## src/rtl/serial_full_subtractor.sv

```systemverilog
// rtl/serial_full_subtractor.sv - bit-serial LSB-first subtractor D = A - B with registered borrow
// Optional feature: define SERIAL_SUB_OVF_EN to add the two's-complement overflow output.
module serial_full_subtractor #(
    parameter int WIDTH = 8
) (
    input  logic clk,
    input  logic rst_n,
    input  logic start,
    input  logic in_valid,
    output logic in_ready,
    input  logic a_bit,
    input  logic b_bit,
    output logic diff_valid,
    output logic diff_bit,
    output logic busy,
    output logic done,
    output logic borrow_out
`ifdef SERIAL_SUB_OVF_EN
    ,
    output logic overflow
`endif
);

    localparam int CW = (WIDTH > 1) ? $clog2(WIDTH) : 1;

    typedef enum logic [1:0] {
        IDLE   = 2'd0,
        RUN    = 2'd1,
        DONE_S = 2'd2
    } state_t;

    state_t        state;
    logic          br;
    logic [CW-1:0] cnt;
    logic          accept;
    logic          diff_c;
    logic          br_c;
    logic          last_beat;

    assign in_ready  = (state == RUN);
    assign accept    = in_valid & in_ready;
    assign diff_c    = a_bit ^ b_bit ^ br;
    assign br_c      = (~a_bit & b_bit) | (~(a_bit ^ b_bit) & br);
    assign last_beat = (cnt == CW'(WIDTH - 1));

    always_ff @(posedge clk or negedge rst_n) begin
        if (!rst_n) begin
            state      <= IDLE;
            br         <= 1'b0;
            cnt        <= '0;
            diff_valid <= 1'b0;
            diff_bit   <= 1'b0;
            busy       <= 1'b0;
            done       <= 1'b0;
            borrow_out <= 1'b0;
`ifdef SERIAL_SUB_OVF_EN
            overflow   <= 1'b0;
`endif
        end else begin
            diff_valid <= 1'b0;
            done       <= 1'b0;
            case (state)
                IDLE: begin
                    if (start) begin
                        state      <= RUN;
                        br         <= 1'b0;
                        cnt        <= '0;
                        busy       <= 1'b1;
                        borrow_out <= 1'b0;
`ifdef SERIAL_SUB_OVF_EN
                        overflow   <= 1'b0;
`endif
                    end
                end
                RUN: begin
                    if (accept) begin
                        diff_bit   <= diff_c;
                        diff_valid <= 1'b1;
                        br         <= br_c;
                        if (last_beat) begin
                            // terminal beat: counter stops here, result flags latch with the last bit
                            state      <= DONE_S;
                            busy       <= 1'b0;
                            done       <= 1'b1;
                            borrow_out <= br_c;
`ifdef SERIAL_SUB_OVF_EN
                            overflow   <= (a_bit ^ b_bit) & (a_bit ^ diff_c);
`endif
                        end else begin
                            cnt <= cnt + CW'(1);
                        end
                    end
                end
                DONE_S: state <= IDLE;
                default: state <= IDLE;
            endcase
        end
    end

endmodule

```

## config.mk

```make
export PLATFORM = asap7
export DESIGN_NAME = serial_full_subtractor
export DESIGN_NICKNAME = d
export VERILOG_FILES = /design/src/rtl/serial_full_subtractor.sv
export SDC_FILE = /design/constraint.sdc
export NUM_CORES = 1
export LEC_CHECK = 0
export BUFFER_PORTS_ARGS = -buffer_cell BUFx4_ASAP7_75t_R
export CORE_AREA = 1.2 1.2 5.3 5.5
export CORNER = WC
export CTS_BUF_LIST = BUFx8_ASAP7_75t_R
export DETAILED_ROUTE_END_ITERATION = 12
export DIE_AREA = 0 0 6.5 6.7
export GPL_TIMING_DRIVEN = 0
export PLACE_DENSITY = 0.74
export RECOVER_POWER = 50
export SLEW_MARGIN = 10
export SYNTH_ARGS = -nofsm -noshare
export SYNTH_HDL_FRONTEND = slang
export SYNTH_SLANG_ARGS = --single-unit
```

## constraint.sdc

```tcl
# times in ps, capacitances in fF
create_clock -name clk -period 360 [get_ports clk]
set_input_delay 72 -clock clk [delete_from_list [all_inputs] [get_ports clk]]
set_output_delay 72 -clock clk [all_outputs]
set_load 5 [all_outputs]
```

## asap7_excerpts/config.mk

```make
# Excerpt of asap7/config.mk
# A value set with ?= is a default, which the design's own settings replace.
export DONT_USE_CELLS          = *x1p*_ASAP7* *xp*_ASAP7*
export DONT_USE_CELLS          += SDF* ICG*
export PLACE_DENSITY ?= 0.60
export MIN_ROUTING_LAYER       ?= M2
export MIN_CLK_ROUTING_LAYER   ?= M4
export MAX_ROUTING_LAYER       ?= M7
```

## asap7_excerpts/tech.lef

```lef
# Excerpt of asap7/lef/asap7_tech_1x_201209.lef
LAYER M1
  TYPE ROUTING ;
  DIRECTION VERTICAL ;
  PITCH 0.036 ;
  WIDTH 0.018 ;
END M1
LAYER M2
  TYPE ROUTING ;
  DIRECTION HORIZONTAL ;
  WIDTH 0.018 ;
  PITCH 0.045 0.036 ;
END M2
LAYER M3
  TYPE ROUTING ;
  DIRECTION VERTICAL ;
  PITCH 0.036 ;
  WIDTH 0.018 ;
END M3
LAYER M4
  TYPE ROUTING ;
  DIRECTION HORIZONTAL ;
  PITCH 0.048 ;
  WIDTH 0.024 ;
END M4
LAYER M5
  TYPE ROUTING ;
  DIRECTION VERTICAL ;
  PITCH 0.048 ;
  WIDTH 0.024 ;
END M5
LAYER M6
  TYPE ROUTING ;
  DIRECTION HORIZONTAL ;
  PITCH 0.064 ;
  WIDTH 0.032 ;
END M6
LAYER M7
  TYPE ROUTING ;
  DIRECTION VERTICAL ;
  PITCH 0.064 ;
  WIDTH 0.032 ;
  TYPE ROUTING ;
  DIRECTION VERTICAL ;
END M7
# Excerpt of asap7/lef/asap7sc7p5t_28_R_1x_220121a.lef
SITE asap7sc7p5t
  CLASS CORE ;
  SIZE 0.054 BY 0.270 ;
END asap7sc7p5t
```

## asap7_excerpts/setRC.tcl

```tcl
# Excerpt of asap7/setRC.tcl
# Resistance in kohm and capacitance in fF, per um of wire. Final timing uses extracted values instead.
set_layer_rc -layer M2 -resistance 4.62311E-02 -capacitance 1.84542E-01
set_layer_rc -layer M3 -resistance 3.63251E-02 -capacitance 1.53955E-01
set_layer_rc -layer M4 -resistance 2.03083E-02 -capacitance 1.89434E-01
set_layer_rc -layer M5 -resistance 1.93005E-02 -capacitance 1.71593E-01
set_layer_rc -layer M6 -resistance 1.18619E-02 -capacitance 1.76146E-01
set_layer_rc -layer M7 -resistance 1.25311E-02 -capacitance 1.47030E-01
set_wire_rc -signal -resistance 3.23151E-02 -capacitance 1.73323E-01
set_wire_rc -clock -resistance 5.13971E-02 -capacitance 1.44549E-01
```

## asap7_excerpts/cells.lib

```liberty
/* Parts of the Liberty data used for synthesis and timing (excerpt, values as in the source). It
   holds, for a selection of cell families, the type with the most total area after synthesis (run
   1). Some cells of the worst setup path after layout (run 1) are included. Some of that path's
   arcs have their delay table, with only the index points near the path's slews and loads. Further
   tables are examples, with their first few index points only. All files have the units and
   conditions of the first. Everything else is left out. */
/* asap7/lib/NLDM/asap7sc7p5t_AO_RVT_SS_nldm_211120.lib.gz */
library (asap7sc7p5t_AO_RVT_SS_nldm_211120) {
  delay_model : table_lookup;
  capacitive_load_unit (1,ff);
  leakage_power_unit : "1pW";
  time_unit : "1ps";
  voltage_unit : "1V";
  nom_temperature : 100;
  nom_voltage : 0.63;
  operating_conditions (PVT_0P63V_100C) {
    process : 1;
    temperature : 100;
    voltage : 0.63;
  }
  cell (AO21x1_ASAP7_75t_R) {
    area : 0.08748;
    leakage_power () {
      value : 1595.57;
    }
    pin (Y) {
      direction : output;
      function : "(A1 * A2) + (B)";
    }
    pin (A1) {
      direction : input;
      capacitance : 0.514506;
      rise_capacitance : 0.514506;
      fall_capacitance : 0.50706;
    }
    pin (A2) {
      direction : input;
      capacitance : 0.528252;
      rise_capacitance : 0.528014;
      fall_capacitance : 0.528252;
    }
    pin (B) {
      direction : input;
      capacitance : 0.529141;
      rise_capacitance : 0.525341;
      fall_capacitance : 0.529141;
    }
  }
}
/* asap7/lib/NLDM/asap7sc7p5t_INVBUF_RVT_SS_nldm_220122.lib.gz */
library (asap7sc7p5t_INVBUF_RVT_SS_nldm_211120) {
  lu_table_template (delay_template_7x7_x1) {
    variable_1 : input_net_transition;
    variable_2 : total_output_net_capacitance;
  }
  cell (BUFx12_ASAP7_75t_R) {
    area : 0.23328;
    pin (Y) {
      direction : output;
      function : "A";
      timing () {
        related_pin : "A";
        timing_sense : positive_unate;
        timing_type : combinational;
        cell_fall (delay_template_7x7_x1) {
          index_1 ("40, 80");
          index_2 ("5.76, 11.52");
          values ( \
            "48.3211, 52.5279", \
            "61.7811, 66.1" \
          );
        }
      }
    }
    pin (A) {
      direction : input;
      capacitance : 1.121;
      rise_capacitance : 1.121;
      fall_capacitance : 1.12057;
    }
  }
  cell (BUFx4_ASAP7_75t_R) {
    area : 0.10206;
    pin (Y) {
      direction : output;
      function : "A";
      timing () {
        related_pin : "A";
        timing_sense : positive_unate;
        timing_type : combinational;
        cell_fall (delay_template_7x7_x1) {
          index_1 ("10, 20, 40");
          index_2 ("2.88, 5.76, 11.52");
          values ( \
            "41.3493, 46.899, 55.8737", \
            "44.8485, 50.4083, 59.4001", \
            "52.3152, 57.8161, 66.8055" \
          );
        }
      }
    }
    pin (A) {
      direction : input;
      capacitance : 0.511385;
      rise_capacitance : 0.511385;
      fall_capacitance : 0.510635;
    }
  }
  cell (INVx1_ASAP7_75t_R) {
    area : 0.04374;
    leakage_power () {
      value : 707.158;
    }
    pin (Y) {
      direction : output;
      function : "!A";
    }
    pin (A) {
      direction : input;
      capacitance : 0.578766;
      rise_capacitance : 0.578766;
      fall_capacitance : 0.578112;
    }
  }
}
/* asap7/lib/NLDM/asap7sc7p5t_SEQ_RVT_SS_nldm_220123.lib */
library (asap7sc7p5t_SEQ_RVT_SS_nldm_220123) {
  lu_table_template (delay_template_7x7) {
    variable_1 : input_net_transition;
    variable_2 : total_output_net_capacitance;
  }
  power_lut_template (passive_power_template_7x1) {
    variable_1 : input_transition_time;
  }
  cell (DFFASRHQNx1_ASAP7_75t_R) {
    area : 0.37908;
    leakage_power () {
      value : 4004.39;
    }
    pin (QN) {
      direction : output;
      function : "IQN";
      timing () {
        related_pin : "CLK";
        timing_sense : non_unate;
        timing_type : rising_edge;
        cell_fall (delay_template_7x7) {
          index_1 ("10, 20");
          index_2 ("0.72, 1.44, 2.88");
          values ( \
            "82.1774, 91.5516, 105.75", \
            "85.879, 95.2297, 109.433" \
          );
        }
      }
    }
    pin (CLK) {
      direction : input;
      capacitance : 0.433982;
      rise_capacitance : 0.433982;
      fall_capacitance : 0.433396;
      internal_power () {
        when : "(!D * !RESETN * !SETN * !QN)";
        rise_power (passive_power_template_7x1) {
          index_1 ("5, 10");
          values ( \
            "0.212268, 0.210696" \
          );
        }
      }
    }
    pin (D) {
      direction : input;
      capacitance : 0.527811;
      rise_capacitance : 0.527811;
      fall_capacitance : 0.521693;
    }
    pin (RESETN) {
      direction : input;
      capacitance : 0.704025;
      rise_capacitance : 0.704025;
      fall_capacitance : 0.701066;
    }
    pin (SETN) {
      direction : input;
      capacitance : 1.02641;
      rise_capacitance : 1.02641;
      fall_capacitance : 1.0259;
    }
    ff (IQN,IQNN) {
      clear : "!SETN";
      clocked_on : "CLK";
      next_state : "!D";
      preset : "!RESETN";
    }
  }
}
/* asap7/lib/NLDM/asap7sc7p5t_SIMPLE_RVT_SS_nldm_211120.lib.gz */
library (asap7sc7p5t_SIMPLE_RVT_SS_nldm_211120) {
  lu_table_template (delay_template_7x7_x1) {
    variable_1 : input_net_transition;
    variable_2 : total_output_net_capacitance;
  }
  cell (AND2x4_ASAP7_75t_R) {
    area : 0.1458;
    pin (Y) {
      direction : output;
      function : "(A * B)";
      timing () {
        related_pin : "B";
        timing_sense : positive_unate;
        timing_type : combinational;
        cell_fall (delay_template_7x7_x1) {
          index_1 ("5, 10, 20");
          index_2 ("2.88, 5.76");
          values ( \
            "27.274, 31.8126", \
            "28.8199, 33.4569", \
            "32.4194, 37.0414" \
          );
        }
      }
    }
    pin (A) {
      direction : input;
      capacitance : 0.952813;
      rise_capacitance : 0.952813;
      fall_capacitance : 0.933266;
    }
    pin (B) {
      direction : input;
      capacitance : 0.914873;
      rise_capacitance : 0.914334;
      fall_capacitance : 0.914873;
    }
  }
  cell (AND3x1_ASAP7_75t_R) {
    area : 0.08748;
    leakage_power () {
      value : 1507.8;
    }
    pin (Y) {
      direction : output;
      function : "(A * B * C)";
    }
    pin (A) {
      direction : input;
      capacitance : 0.548668;
      rise_capacitance : 0.547046;
      fall_capacitance : 0.548668;
    }
    pin (B) {
      direction : input;
      capacitance : 0.511133;
      rise_capacitance : 0.511133;
      fall_capacitance : 0.501984;
    }
    pin (C) {
      direction : input;
      capacitance : 0.510343;
      rise_capacitance : 0.510343;
      fall_capacitance : 0.499426;
    }
  }
}
```

== Yosys cells after proc, flatten, opt, wreduce, memory -nomap -nowiden ==
Index checks and enable logic that the tools add are counted.

* Flip-flop bits (word level): 11
* Input bits: 6
* Output and inout port bits: 6
* Logic and storage cells: 53

* Add/sub/neg operators: 1
* Equality and inequality tests: 6
* Muxes and demuxes: 23
* Bitwise logic cells: 8
* Reductions and logical operators: 7

{| class="wikitable"
|+ Operators with widths
! kind !! number
|-
| two-way mux 1 bit || 12
|-
| two-way mux 3 bit || 3
|-
| AND reduction 4 bit || 2
|-
| two-way mux 2 bit || 3
|-
| one-hot mux 1 bit (2 select lines) || 3
|-
| one-hot mux 3 bit (2 select lines) || 1
|-
| AND reduction 3 bit || 2
|-
| != test 2 x 1 -> 1 bit, second input constant || 2
|-
| != test 2 bit, second input constant || 2
|-
| one-hot mux 2 bit (2 select lines) || 1
|-
| adder 3 x 1 -> 3 bit, second input constant || 1
|-
| AND 1 bit || 3
|-
| equality test 3 bit, second input constant || 1
|-
| equality test 2 x 1 -> 1 bit, second input constant || 1
|-
| zero test 2 bit || 1
|-
| NOT 1 bit || 2
|-
| AND reduction 2 bit || 1
|-
| nonzero test 2 bit || 1
|-
| bitwise XOR 1 bit || 2
|-
| OR 1 bit || 1
|}

== Logic depth before layout (Yosys ltp) ==
Gate-level depths: netlist (run 1).

* Depth in word-level cells: 7
* Gate-level depth with buffers: 5

== Worst setup path before layout (run 1) ==
No wires, ideal clock.

* Path type: reg-to-reg
* From: register cnt[1]
* To: register borrow_out
* Library setup time: 34.4 ps
* Arrival time: 269.8 ps
* Data required time: 325.6 ps
* Path slack: 55.8 ps
* Stages on the path, launching flop included: 5
* Buffers on the path: 0
* Path through: DFFASRHQNx1 NOR3x2 AND4x2 AO32x1 AO21x2

* Longest elaborated chain between the ends: 3

{| class="wikitable"
|+ Ends and longest elaborated chain
! item !! line !! text
|-
| start: declaration || 34 || <nowiki>logic [CW-1:0] cnt;</nowiki>
|-
| start signal: assignment || 90 || <nowiki>cnt <= cnt + CW'(1);</nowiki>
|-
| equality test 3 bit || 44 || <nowiki>assign last_beat = (cnt == CW'(WIDTH - 1));</nowiki>
|-
| != test 2 x 1 -> 1 bit (no line) || - ||
|-
| AND reduction 4 bit (no line) || - ||
|-
| end signal: assignment || 85 || <nowiki>borrow_out <= br_c;</nowiki>
|-
| end: declaration || 17 || <nowiki>output logic borrow_out</nowiki>
|}

Every way passes these cells.
A chain may end at the register's enable or synchronous reset.

== Final worst setup path (run 1) ==
* From: register state[1]
* To: output port in_ready

* Longest elaborated chain between the ends: 1

{| class="wikitable"
|+ Ends and longest elaborated chain
! item !! line !! text
|-
| start: declaration || 32 || <nowiki>state_t state;</nowiki>
|-
| start signal: assignment || 48 || <nowiki>state <= IDLE;</nowiki>
|-
| start signal: assignment || 65 || <nowiki>state <= RUN;</nowiki>
|-
| start signal: assignment || 82 || <nowiki>state <= DONE_S;</nowiki>
|-
| equality test 2 x 1 -> 1 bit || 40 || <nowiki>assign in_ready = (state == RUN);</nowiki>
|-
| end: declaration || 10 || <nowiki>output logic in_ready,</nowiki>
|}

Every way passes these cells.

== The excerpt's cells in the synthesized netlist (run 1) ==
{| class="wikitable"
|+ Cells by type
! cell !! number !! area (um^2)
|-
| DFFASRHQNx1 || 11 || 4.170
|-
| AO21x1 || 7 || 0.612
|-
| INVx1 || 10 || 0.437
|-
| AND3x1 || 4 || 0.350
|-
| AND2x4 || 1 || 0.146
|-
| other types (19) || 23 || 2.901
|-
| total || 56 || 8.617
|}

== Slew, load and delay along the final worst setup path (run 1) ==
Extracted parasitics: loads include the wires, and delays are computed at the effective capacitance, not at the whole load.

* Path type: reg-to-output
* Launch clock arrival: 59.7 ps

{| class="wikitable"
|+ Arcs
! cell !! pins !! transitions !! input wire delay (ps) !! input transition (ps) !! load capacitance (fF) !! cell delay (ps)
|-
| DFFASRHQNx1 || CLK to QN || rise to fall || 0.0 || 16.8 || 1.14 || 90.1
|-
| BUFx12 || A to Y || fall to fall || 0.0 || 40.1 || 5.64 || 48.1
|-
| AND2x4 || B to Y || fall to fall || 0.9 || 18.3 || 3.62 || 32.9
|-
| BUFx4 || A to Y || fall to fall || 0.3 || 17.2 || 5.16 || 48.0
|}

* Arrival time: 280.6 ps
* Data required time: 288.0 ps
* Path slack: 7.4 ps

==> results.md, run 1 <==
* Nature of the critical path startpoint: flip-flop
* Synth area leader: DFFASRHQNx1
* Largest net degree at the start of global routing at 12
* Core area at 16.4 um^2
* Mapped Cells at 56
* Least-Margin Pin Slew at roughly 110 ps
* Fillers at between 80 and 90
* Die H at between 6 and 7 um
* Layout cell share with drive strength beyond 1 at 37.5%
* Commonest register cell after synthesis: DFFASRHQNx1
* Routability cong. at 0.473
* Library cells used by synthesis at 24
* Hold Crit Class: input port to asynchronous set/reset pin
* Die area at between 40 and 50 um^2
* Leakage power at 119 nW
* # port buffers at 10
* Vias in the first global route at roughly 550
* Insertion delay to the later sink of the worst-skew pair at ~60 ps
* Final-report setup violation count at 0
* Overflow after GRT at 0
* R2R Path End: borrow_out
* Max IR drop VDD at ~5400 uV
* CTS tree: done
* Number of buffers created by CTS at 3
* R2R depth at 4
* First drt pass iteration count at 2
* RR Startpoint: cnt[1]
* Crit path capture type: primary output
* Async SR Flop Fraction at 100%
* 1st-iter DRT viols at 7
* WL final at 157 um
* # rows at 15
* P per Cell Area at 14000 nW/um^2
* Setup slack after placement at 46.4 ps
* Flop2flop setup slack at about 42 ps
* Ys Warns at 1
* Max Slew Vio Count at 0
* Global router's overall resource usage at 4.60%
* Placed cells at 106
* Vias at 620
* Adder-Cell Fraction of Synth Area at 2.37%
* Crit path DAT at 281 ps
* DRC at 0
* HPWL after detailed placement at between 100 and 150 um
* Post-synthesis cell area at between 8 and 9 um^2
* CP required at 288 ps
* Maxcap violations at 0
* #FFs+latches synth at 11
* Compound-Gate Fraction of Synth Area at 14.9%
* Worst Setup Slack, final at between 7 and 8 ps
* Syn_area_per_cell at approximately 0.15 um^2
* Slew margin rel. at 65.9%
* Synth cell count leaders: 11 x DFFASRHQNx1, 10 x INVx1, 7 x AO21x1
* Dpl cell area at 10.9 um^2
* Chip Width at approximately 6.5 um
* Worst-path clk slew at approximately 17 ps
* Top post-synthesis cells by area: DFFASRHQNx1 48%, AO21x1 7.1%, INVx1 5.1%, AND3x1 4.1%, NOR3x2 3.4%
* Bufs on Longest Clock Path at 2
* P&R area growth vs syn at 39.8%
* Crit Path Category: flip-flop to primary output
* Status: complete, no violations
* Fmax at ~2800 MHz
* # diodes at 0
* Clock root cell: BUFx8
* Fin cells at 118
* Hold buffer count at cts at 0
* Post-layout min period at between 300 and 400 ps
* Fin area at 12.0 um^2
* Layout Nets at 96
* Detail-routed via count per cell at 5.25
* Fin Setup TNS at 0 ps
* Sequential fraction of the synthesis area at between 40% and 50%
* First-pass GRT wire length at 245 um
* RSZ-0062 raised after global routing: false
* Post-synthesis xor/xnor area fraction at 0%
* Setup Skew at 1.52 ps
* Fin crit share at 97.9%
* Most common cell in the netlist: DFFASRHQNx1
* Largest family of logic cells by synthesized area: simple AND/OR/NAND/NOR gates
* Final Hold Fails at 0
* DR WL/cell at 1.33 um
* Post-synth top area share at 48.4%
* Simple-gate share of the synthesized area at about 22%
* Largest fanout on the critical path at 8
* Clk sinks at 11
* Htree depth at 1
* DRT antenna net count at 0
* Ports at 12
* Starting Density at 52.5%
* Fin util at 73.4%
## cells in the final DEF (no fill, tap or decap), drive strengths merged, types with 3 or more instances in the layout
cell,synthesis,routed
AND3,4,4
AND4,3,3
AO21,9,9
BUF,2,23
DFFASRHQN,11,11
INV,12,13
TIEHI,1,11
## sequential cells by signal, summed over array words and instances (netlist names)
register and cells:
cnt 3, diff_valid 1, busy 1, borrow_out 1, state 2, diff_bit 1
br 1, done 1
## routing by layer
metal / vias to the layer above / routed length (um) / GRT usage [%]
M1: 236 / - / -
M2: 331 / 57 / 9.40
M3: 44 / 76 / 8.84
M4: 9 / 16 / 1.84
M5: 0 / 6 / 2.57
M6: 0 / 0 / 0
M7: - / 0 / 0
## through the flow
stage          hold WS [ps]  power [mW]
3_3_place_gp           79.3       0.129
5_1_grt                15.9       0.175
3_5_place_dp           79.3       0.131
4_1_cts                16.8       0.164
2_1_floorplan          43.8       0.114
6_report               15.6       0.169
## final cells by class
type	instances	area [um^2]	share of cell area, %
well taps	30	0.875	7.26
multi-input cells	30	3.38	28.1
flip-flops and latches	11	4.17	34.6
inverters	12	0.612	5.08
plain buffers	2	0.379	3.15
clock buffers	3	0.525	4.36
clock inverters	1	0.0437	0.363
repair buffers	18	1.57	13.1
tie cells	11	0.481	4.00
## worst max-delay path by stage
stage             start         end  slack (ps)  cells after the start
2_1_floorplan    cnt[1]  borrow_out          56                      4
6_report       state[1]    in_ready           7                      3
3_3_place_gp     cnt[1]  borrow_out          47                      4
4_1_cts        state[1]    in_ready           4                      3
3_5_place_dp     cnt[1]  borrow_out          46                      4
5_1_grt        state[1]    in_ready         0.6                      3
## cells by family (layout without fill, tap and decap cells)
group                    count (synthesis)  in the layout
AND/OR/NAND/NOR                         16             16
buffers and inverters                   14             36
AO/OA/AOI/OAI                           13             13
flip-flops                              11             11
adder cells (fa/ha/maj)                  1              1
other                                    1             11
## critical path, stage by stage (launching register included)
cell and delay (ps):
DFFASRHQNx1 90, BUFx12 48, AND2x4 33, BUFx4 48
## power by group
group | internal [mW] | switching, mW | total, mW
combinational | 0.0414 | 0.0410 | 0.0824
clock | 0.0225 | 0.00999 | 0.0325
sequential | 0.0431 | 0.0112 | 0.0542
total | 0.107 | 0.0622 | 0.169
## what timing repair did
item                                    4_1_cts  5_1_grt
endpoints found under the setup margin        1        1
gates resized for setup                       0        1
cloned                                        0        0
setup buffers                                 1        7
(Power assumes the default switching activity.)
==> run 2, diff against run 1 <==
Settings changed: RECOVER_POWER 50 to unset.
==> run 2 against run 1 <==
Hold slack improved by 1.1 ps. Sequential share of layout area shrank 0.083 points. Total power about the same. Die area unchanged. Via count unchanged. Routed wire length unchanged. Fmax unchanged. Setup slack unchanged. Count of clock-buffer cells in the layout unchanged. Critical endpoint unchanged.
==> results.md, run 2 (synthesized netlist as in run 1, its figures left out) <==
* Status: complete, no violations
* Post-layout min period at between 300 and 400 ps
* Hold Crit Class: input port to asynchronous set/reset pin
* Fmax at between 2000 and 3000 MHz
* Biggest register: cnt
* Nature of the critical path startpoint: flip-flop
* Vias in the first global route at ~550
* Most frequent cells in the layout: 11 x INVx1, 11 x DFFASRHQNx1, 11 x TIEHIx1
* Least-Margin Pin Slew at about 110 ps
* 1st-iter DRT viols at 7
* Share of power burned in registers at ~32%
* Clk pwr share at 19.2%
* Htree depth at 1
* Detail-routed via count per cell at 5.25
* Leakage power at 119 nW
* # rows at 15
* Switching share of power at 36.7%
* Largest fanout on the critical path at 8
* Global router's overall resource usage at between 4 and 5%
* Setup Skew at 1.52 ps
* Placed cells at between 100 and 150
* Max IR drop VDD at 5400 uV
* Die H at around 6.7 um
* Slew margin rel. at 65.9%
* Vias at 620
* DR WL/cell at 1.33 um
* Bufs on Longest Clock Path at 2
* Fin util at 73.6%
* Combinational Power Share at 48.8%
* Clk sinks at 11
* P_int at 107 uW
* Max reg flops at 3
* Routability cong. at 0.473
* Ports at 12
* Flop2flop setup slack at 42 ps
* Worst Setup Slack, final at 7.40 ps
* HPWL after detailed placement at 115 um
* Fin crit share at 97.9%
* Starting Density at a little over half
* Largest net degree at the start of global routing at 12
* Fillers at 86
* Cells along the critical path: BUFx12, AND2x4, BUFx4
* Reg area at around 4.2 um^2
* R2R depth at 4
* Overflow after GRT at 0
* RR Startpoint: cnt[1]
* Crit path DAT at 281 ps
* Maxcap violations at 0
* # diodes at 0
* CTS tree: done
* Clock root cell: BUFx8
* Biggest regs: cnt x3, state x2
* CP max-delay cell: DFFASRHQNx1
* Final Hold Fails at 0
* NetSw at 62.2 uW
* Max Slew Vio Count at 0
* Number of buffers created by CTS at 3
* Crit-path max cell delay at 90 ps
* P per Cell Area at 14000 nW/um^2
* P&R area growth vs syn at 40.1%
* Final-report setup violation count at 0
* Crit path capture type: primary output
* First-pass GRT wire length at 245 um
* Chip Width at about 6.5 um
* First drt pass iteration count at 2
* Layout Nets at 96
* RSZ-0062 raised after global routing: false
* # port buffers at 10
* Worst-path clk slew at 17 ps
* WL final at 157 um
* Area of the multi-input gates at between 3 and 4 um^2
* Fin cells at roughly 120
* Setup slack after placement at 46.4 ps
* DRC at 0
* Insertion delay to the later sink of the worst-skew pair at about 60 ps
* Fin Setup TNS at 0 ps
* DRT antenna net count at 0
* R2R Path End: borrow_out
* Die area at 43.6 um^2
* Layout cell share with drive strength beyond 1 at between 30% and 40%
* Core area at 16.4 um^2
* WHS at 16.7 ps
* CP required at 288 ps
* Crit Path Category: flip-flop to primary output
## run 2: cell count changes in the layout (fill, tap and decap cells not counted)
cell / previous run / this run
BUFx4: 9 / 10
BUFx2: 9 / 8
## run 2: final cells by class
| cell class | instances | area share, % |
|---|---|---|
| Multi-Input combinational cell | 30 | 28.0 |
| Timing Repair Buffer | 18 | 13.3 |
| Inverter | 12 | 5.07 |
| Sequential cell | 11 | 34.5 |
| Tap cell | 30 | 7.25 |
| Tie cell | 11 | 3.99 |
| Clock inverter | 1 | 0.362 |
| Buffer | 2 | 3.14 |
| Clock buffer | 3 | 4.35 |
## run 2: per-stage QoR
step	power, mW	area (um^2)
6_report	0.169	12.1
3_3_place_gp	0.129	10.9
3_5_place_dp	0.131	10.9
4_1_cts	0.164	11.6
5_1_grt	0.175	12.1
2_1_floorplan	0.114	9.05
## run 2: repair_timing
item,4_1_cts,5_1_grt
setup buffers,1,7
hold buffers,0,0
resized for setup,0,1
endpoints found under the setup margin,1,1
## run 2: power groups by stage
stage	Clock, mW	Sequential (mW)	Combinational, mW
after floorplan	0	0.0539	0.0598
after detailed placement	0	0.0552	0.0757
after global placement	0	0.0547	0.0747
after CTS	0.0325	0.0545	0.0775
final	0.0325	0.0542	0.0825
after global routing	0.0337	0.0552	0.0866
## run 2: how the worst max path moves through the flow
stage,startpoint,end,slack (ps),cells past startpoint
2_1_floorplan,cnt[1],borrow_out,56,4
3_3_place_gp,cnt[1],borrow_out,47,4
3_5_place_dp,cnt[1],borrow_out,46,4
4_1_cts,state[1],in_ready,4,3
5_1_grt,state[1],in_ready,0.6,3
6_report,state[1],in_ready,7,3
## run 2: routing by layer
layer	GRT usage [%]	vias up	routed length, um
M7	0	-	0
M6	0	0	0
M5	2.57	0	6
M4	1.84	9	16
M3	8.84	44	76
M2	9.40	331	57
M1	-	236	-
## run 2: critical path: cells and delay by family (launching register included)
| family | cells | cell delay (ps) |
|---|---|---|
| flip-flops | 1 | 90 |
| buffers and inverters | 2 | 96 |
| AND/OR/NAND/NOR | 1 | 33 |
==> run 3, diff against run 2 <==
Settings changed: ABC_AREA set to 0, PLACE_DENSITY 0.74 to unset, PLACE_DENSITY_LB_ADDON set to 0.25.
==> run 3 against run 2 <==
Clock power is essentially flat. Routed wire length down 1.9%. Die area did not move. Sequential share of layout area grew 0.85 points. Clock skew hardly changed. Total power shrank 2.4%. Global-route usage about the same. Cell count down 3.4%. Hold slack worse by 0.19 ps. Critical path type unchanged. Critical endpoint unchanged. Largest cell class unchanged.
==> results.md, run 3 (synthesized netlist as in run 1, its figures left out) <==
* Status: complete, no violations
* Least-Margin Pin Slew at 112 ps
* P per Cell Area at around 14000 nW/um^2
* Max Slew Vio Count at 0
* Clk sinks at 11
* M3 Wirelength at 75 um
* Post-layout min period at between 300 and 400 ps
* # rows at 15
* Final Hold Fails at 0
* Crit-path max cell delay at 91 ps
* Crit Path Category: flip-flop to primary output
* Die area at 43.6 um^2
* Largest fanout on the critical path at 7
* Worst-path clk slew at 17 ps
* Vias at 624
* Leakage power at ~120 nW
* Fillers at 86
* Fin cells at 114
* # port buffers at 10
* Core area at 16.4 um^2
* Fmax at around 2800 MHz
* Number of buffers created by CTS at 3
* Fin crit share at 98.0%
* Critical path buffers and inverters at 2
* Die H at roughly 6.7 um
* Ports at 12
* Overflow after GRT at 0
* RSZ-0062 raised after global routing: false
* HPWL after detailed placement at 110 um
* Fin Setup TNS at 0 ps
* Global router's overall resource usage at 4.61%
* Crit path capture type: primary output
* 1st-iter DRT viols at 8
* M4 wire len at 17 um
* DR WL/cell at 1.35 um
* Setup Skew at 1.50 ps
* Detail-routed via count per cell at about 5.5
* Hold Crit Class: input port to asynchronous set/reset pin
* Starting Density at 52.5%
* Biggest register: cnt
* Vias in the first global route at 600
* Max reg flops at 3
* Maxcap violations at 0
* Routability cong. at 0.488
* Max IR drop VDD at about 3800 uV
* Slew margin rel. at 64.9%
* CTS tree: done
* Worst path top cell family by delay: buffers and inverters
* CP required at 288 ps
* Most frequent cells in the layout: 11 x INVx1, 11 x DFFASRHQNx1, 11 x TIEHIx1
* Final-report setup violation count at 0
* Insertion delay to the later sink of the worst-skew pair at 60 ps
* DRC at 0
* # diodes at 0
* WL final at 154 um
* Biggest regs: cnt x3, state x2
* First-pass GRT wire length at about 250 um
* Cells along the critical path: BUFx12, AND2x4, BUFx4
* DRT antenna net count at 0
* Bufs on Longest Clock Path at 2
* Nature of the critical path startpoint: flip-flop
* Placed cells at 106
* Crit path DAT at between 200 and 300 ps
* Largest net degree at the start of global routing at 12
* CP max-delay cell: DFFASRHQNx1
* Htree depth at 1
* Hold buffer count at cts at 0
* First drt pass iteration count at 2
* Layout cell share with drive strength beyond 1 at around 35%
* P&R area growth vs syn at 36.7%
* Top sig layer: M5
* Layout Nets at 92
* Chip Width at roughly 6.5 um
* M2 Wirelength at 53 um
* Clock root cell: BUFx8
-- run 3: changes by cell type in the layout (fill, tap and decap cells not counted), sizes merged --
cell and change:
BUF -4
-- run 3: worst register-to-register path, stage by stage, from the launching register on --
cell         delay (ps)
DFFASRHQNx1         109
INVx3                21
BUFx2                45
AND4x2               60
AO32x1               40
AO21x2               26
-- run 3: area by class of cell --
class                           instances  area [um^2]  share of cell area (%)
Tap cell                               30        0.875                    7.43
Clock buffer                            3        0.525                    4.46
Inverter                               12        0.612                    5.20
Clock inverter                          1       0.0437                   0.371
Multi-Input combinational cell         30         3.38                    28.7
Timing Repair Buffer                   14         1.31                    11.1
Buffer                                  2        0.379                    3.22
Tie cell                               11        0.481                    4.08
Sequential cell                        11         4.17                    35.4
-- run 3: worst paths after layout --
check	cells past startpoint	end	slack, ps	startpoint
setup reg to reg	5	borrow_out	32	state[0]
hold / removal	1	diff_bit	17	rst_n
min in group clk	2	state[1]	43	in_valid
hold reg to reg	2	diff_bit	103	diff_bit
max in group asynchronous	1	state[1]	331	rst_n
setup / recovery	3	in_ready	7	state[1]
-- run 3: power breakdown --
| part | leakage (nW) | internal, mW | switching, mW |
|---|---|---|---|
| sequential | 26.0 | 0.0431 | 0.0116 |
| combinational | 78.8 | 0.0383 | 0.0395 |
| clock | 10.3 | 0.0225 | 0.0102 |
| total | 115 | 0.104 | 0.0613 |
-- run 3: stage by stage --
stage               utilization, %  setup slack (ps)  total power [mW]  area (um^2)  hold slack (ps)
floorplan                        -              55.8             0.114         9.05             43.8
global placement              66.8              47.7             0.129         10.9             79.4
detailed placement            66.8              46.4             0.131         10.9             79.7
CTS                           70.7              3.71             0.165         11.6             16.8
global route                  71.8              4.28             0.171         11.8             16.5
finish                        71.8              7.27             0.165         11.8             16.5
-- run 3: repair_timing --
action                     CTS  global route
hold endpoints to repair     0             0
gates resized for setup      0             1
setup endpoints to repair    1             1
setup buffers                1             3
pin swaps                    0             0
-- run 3: metal layers --
layer / GRT usage [%] / up-vias
M7: 0 / -
M4: 2.13 / 11
M3: 9.30 / 44
M1: - / 228
M2: 8.96 / 341
M6: 0 / 0
M5: 2.26 / 0
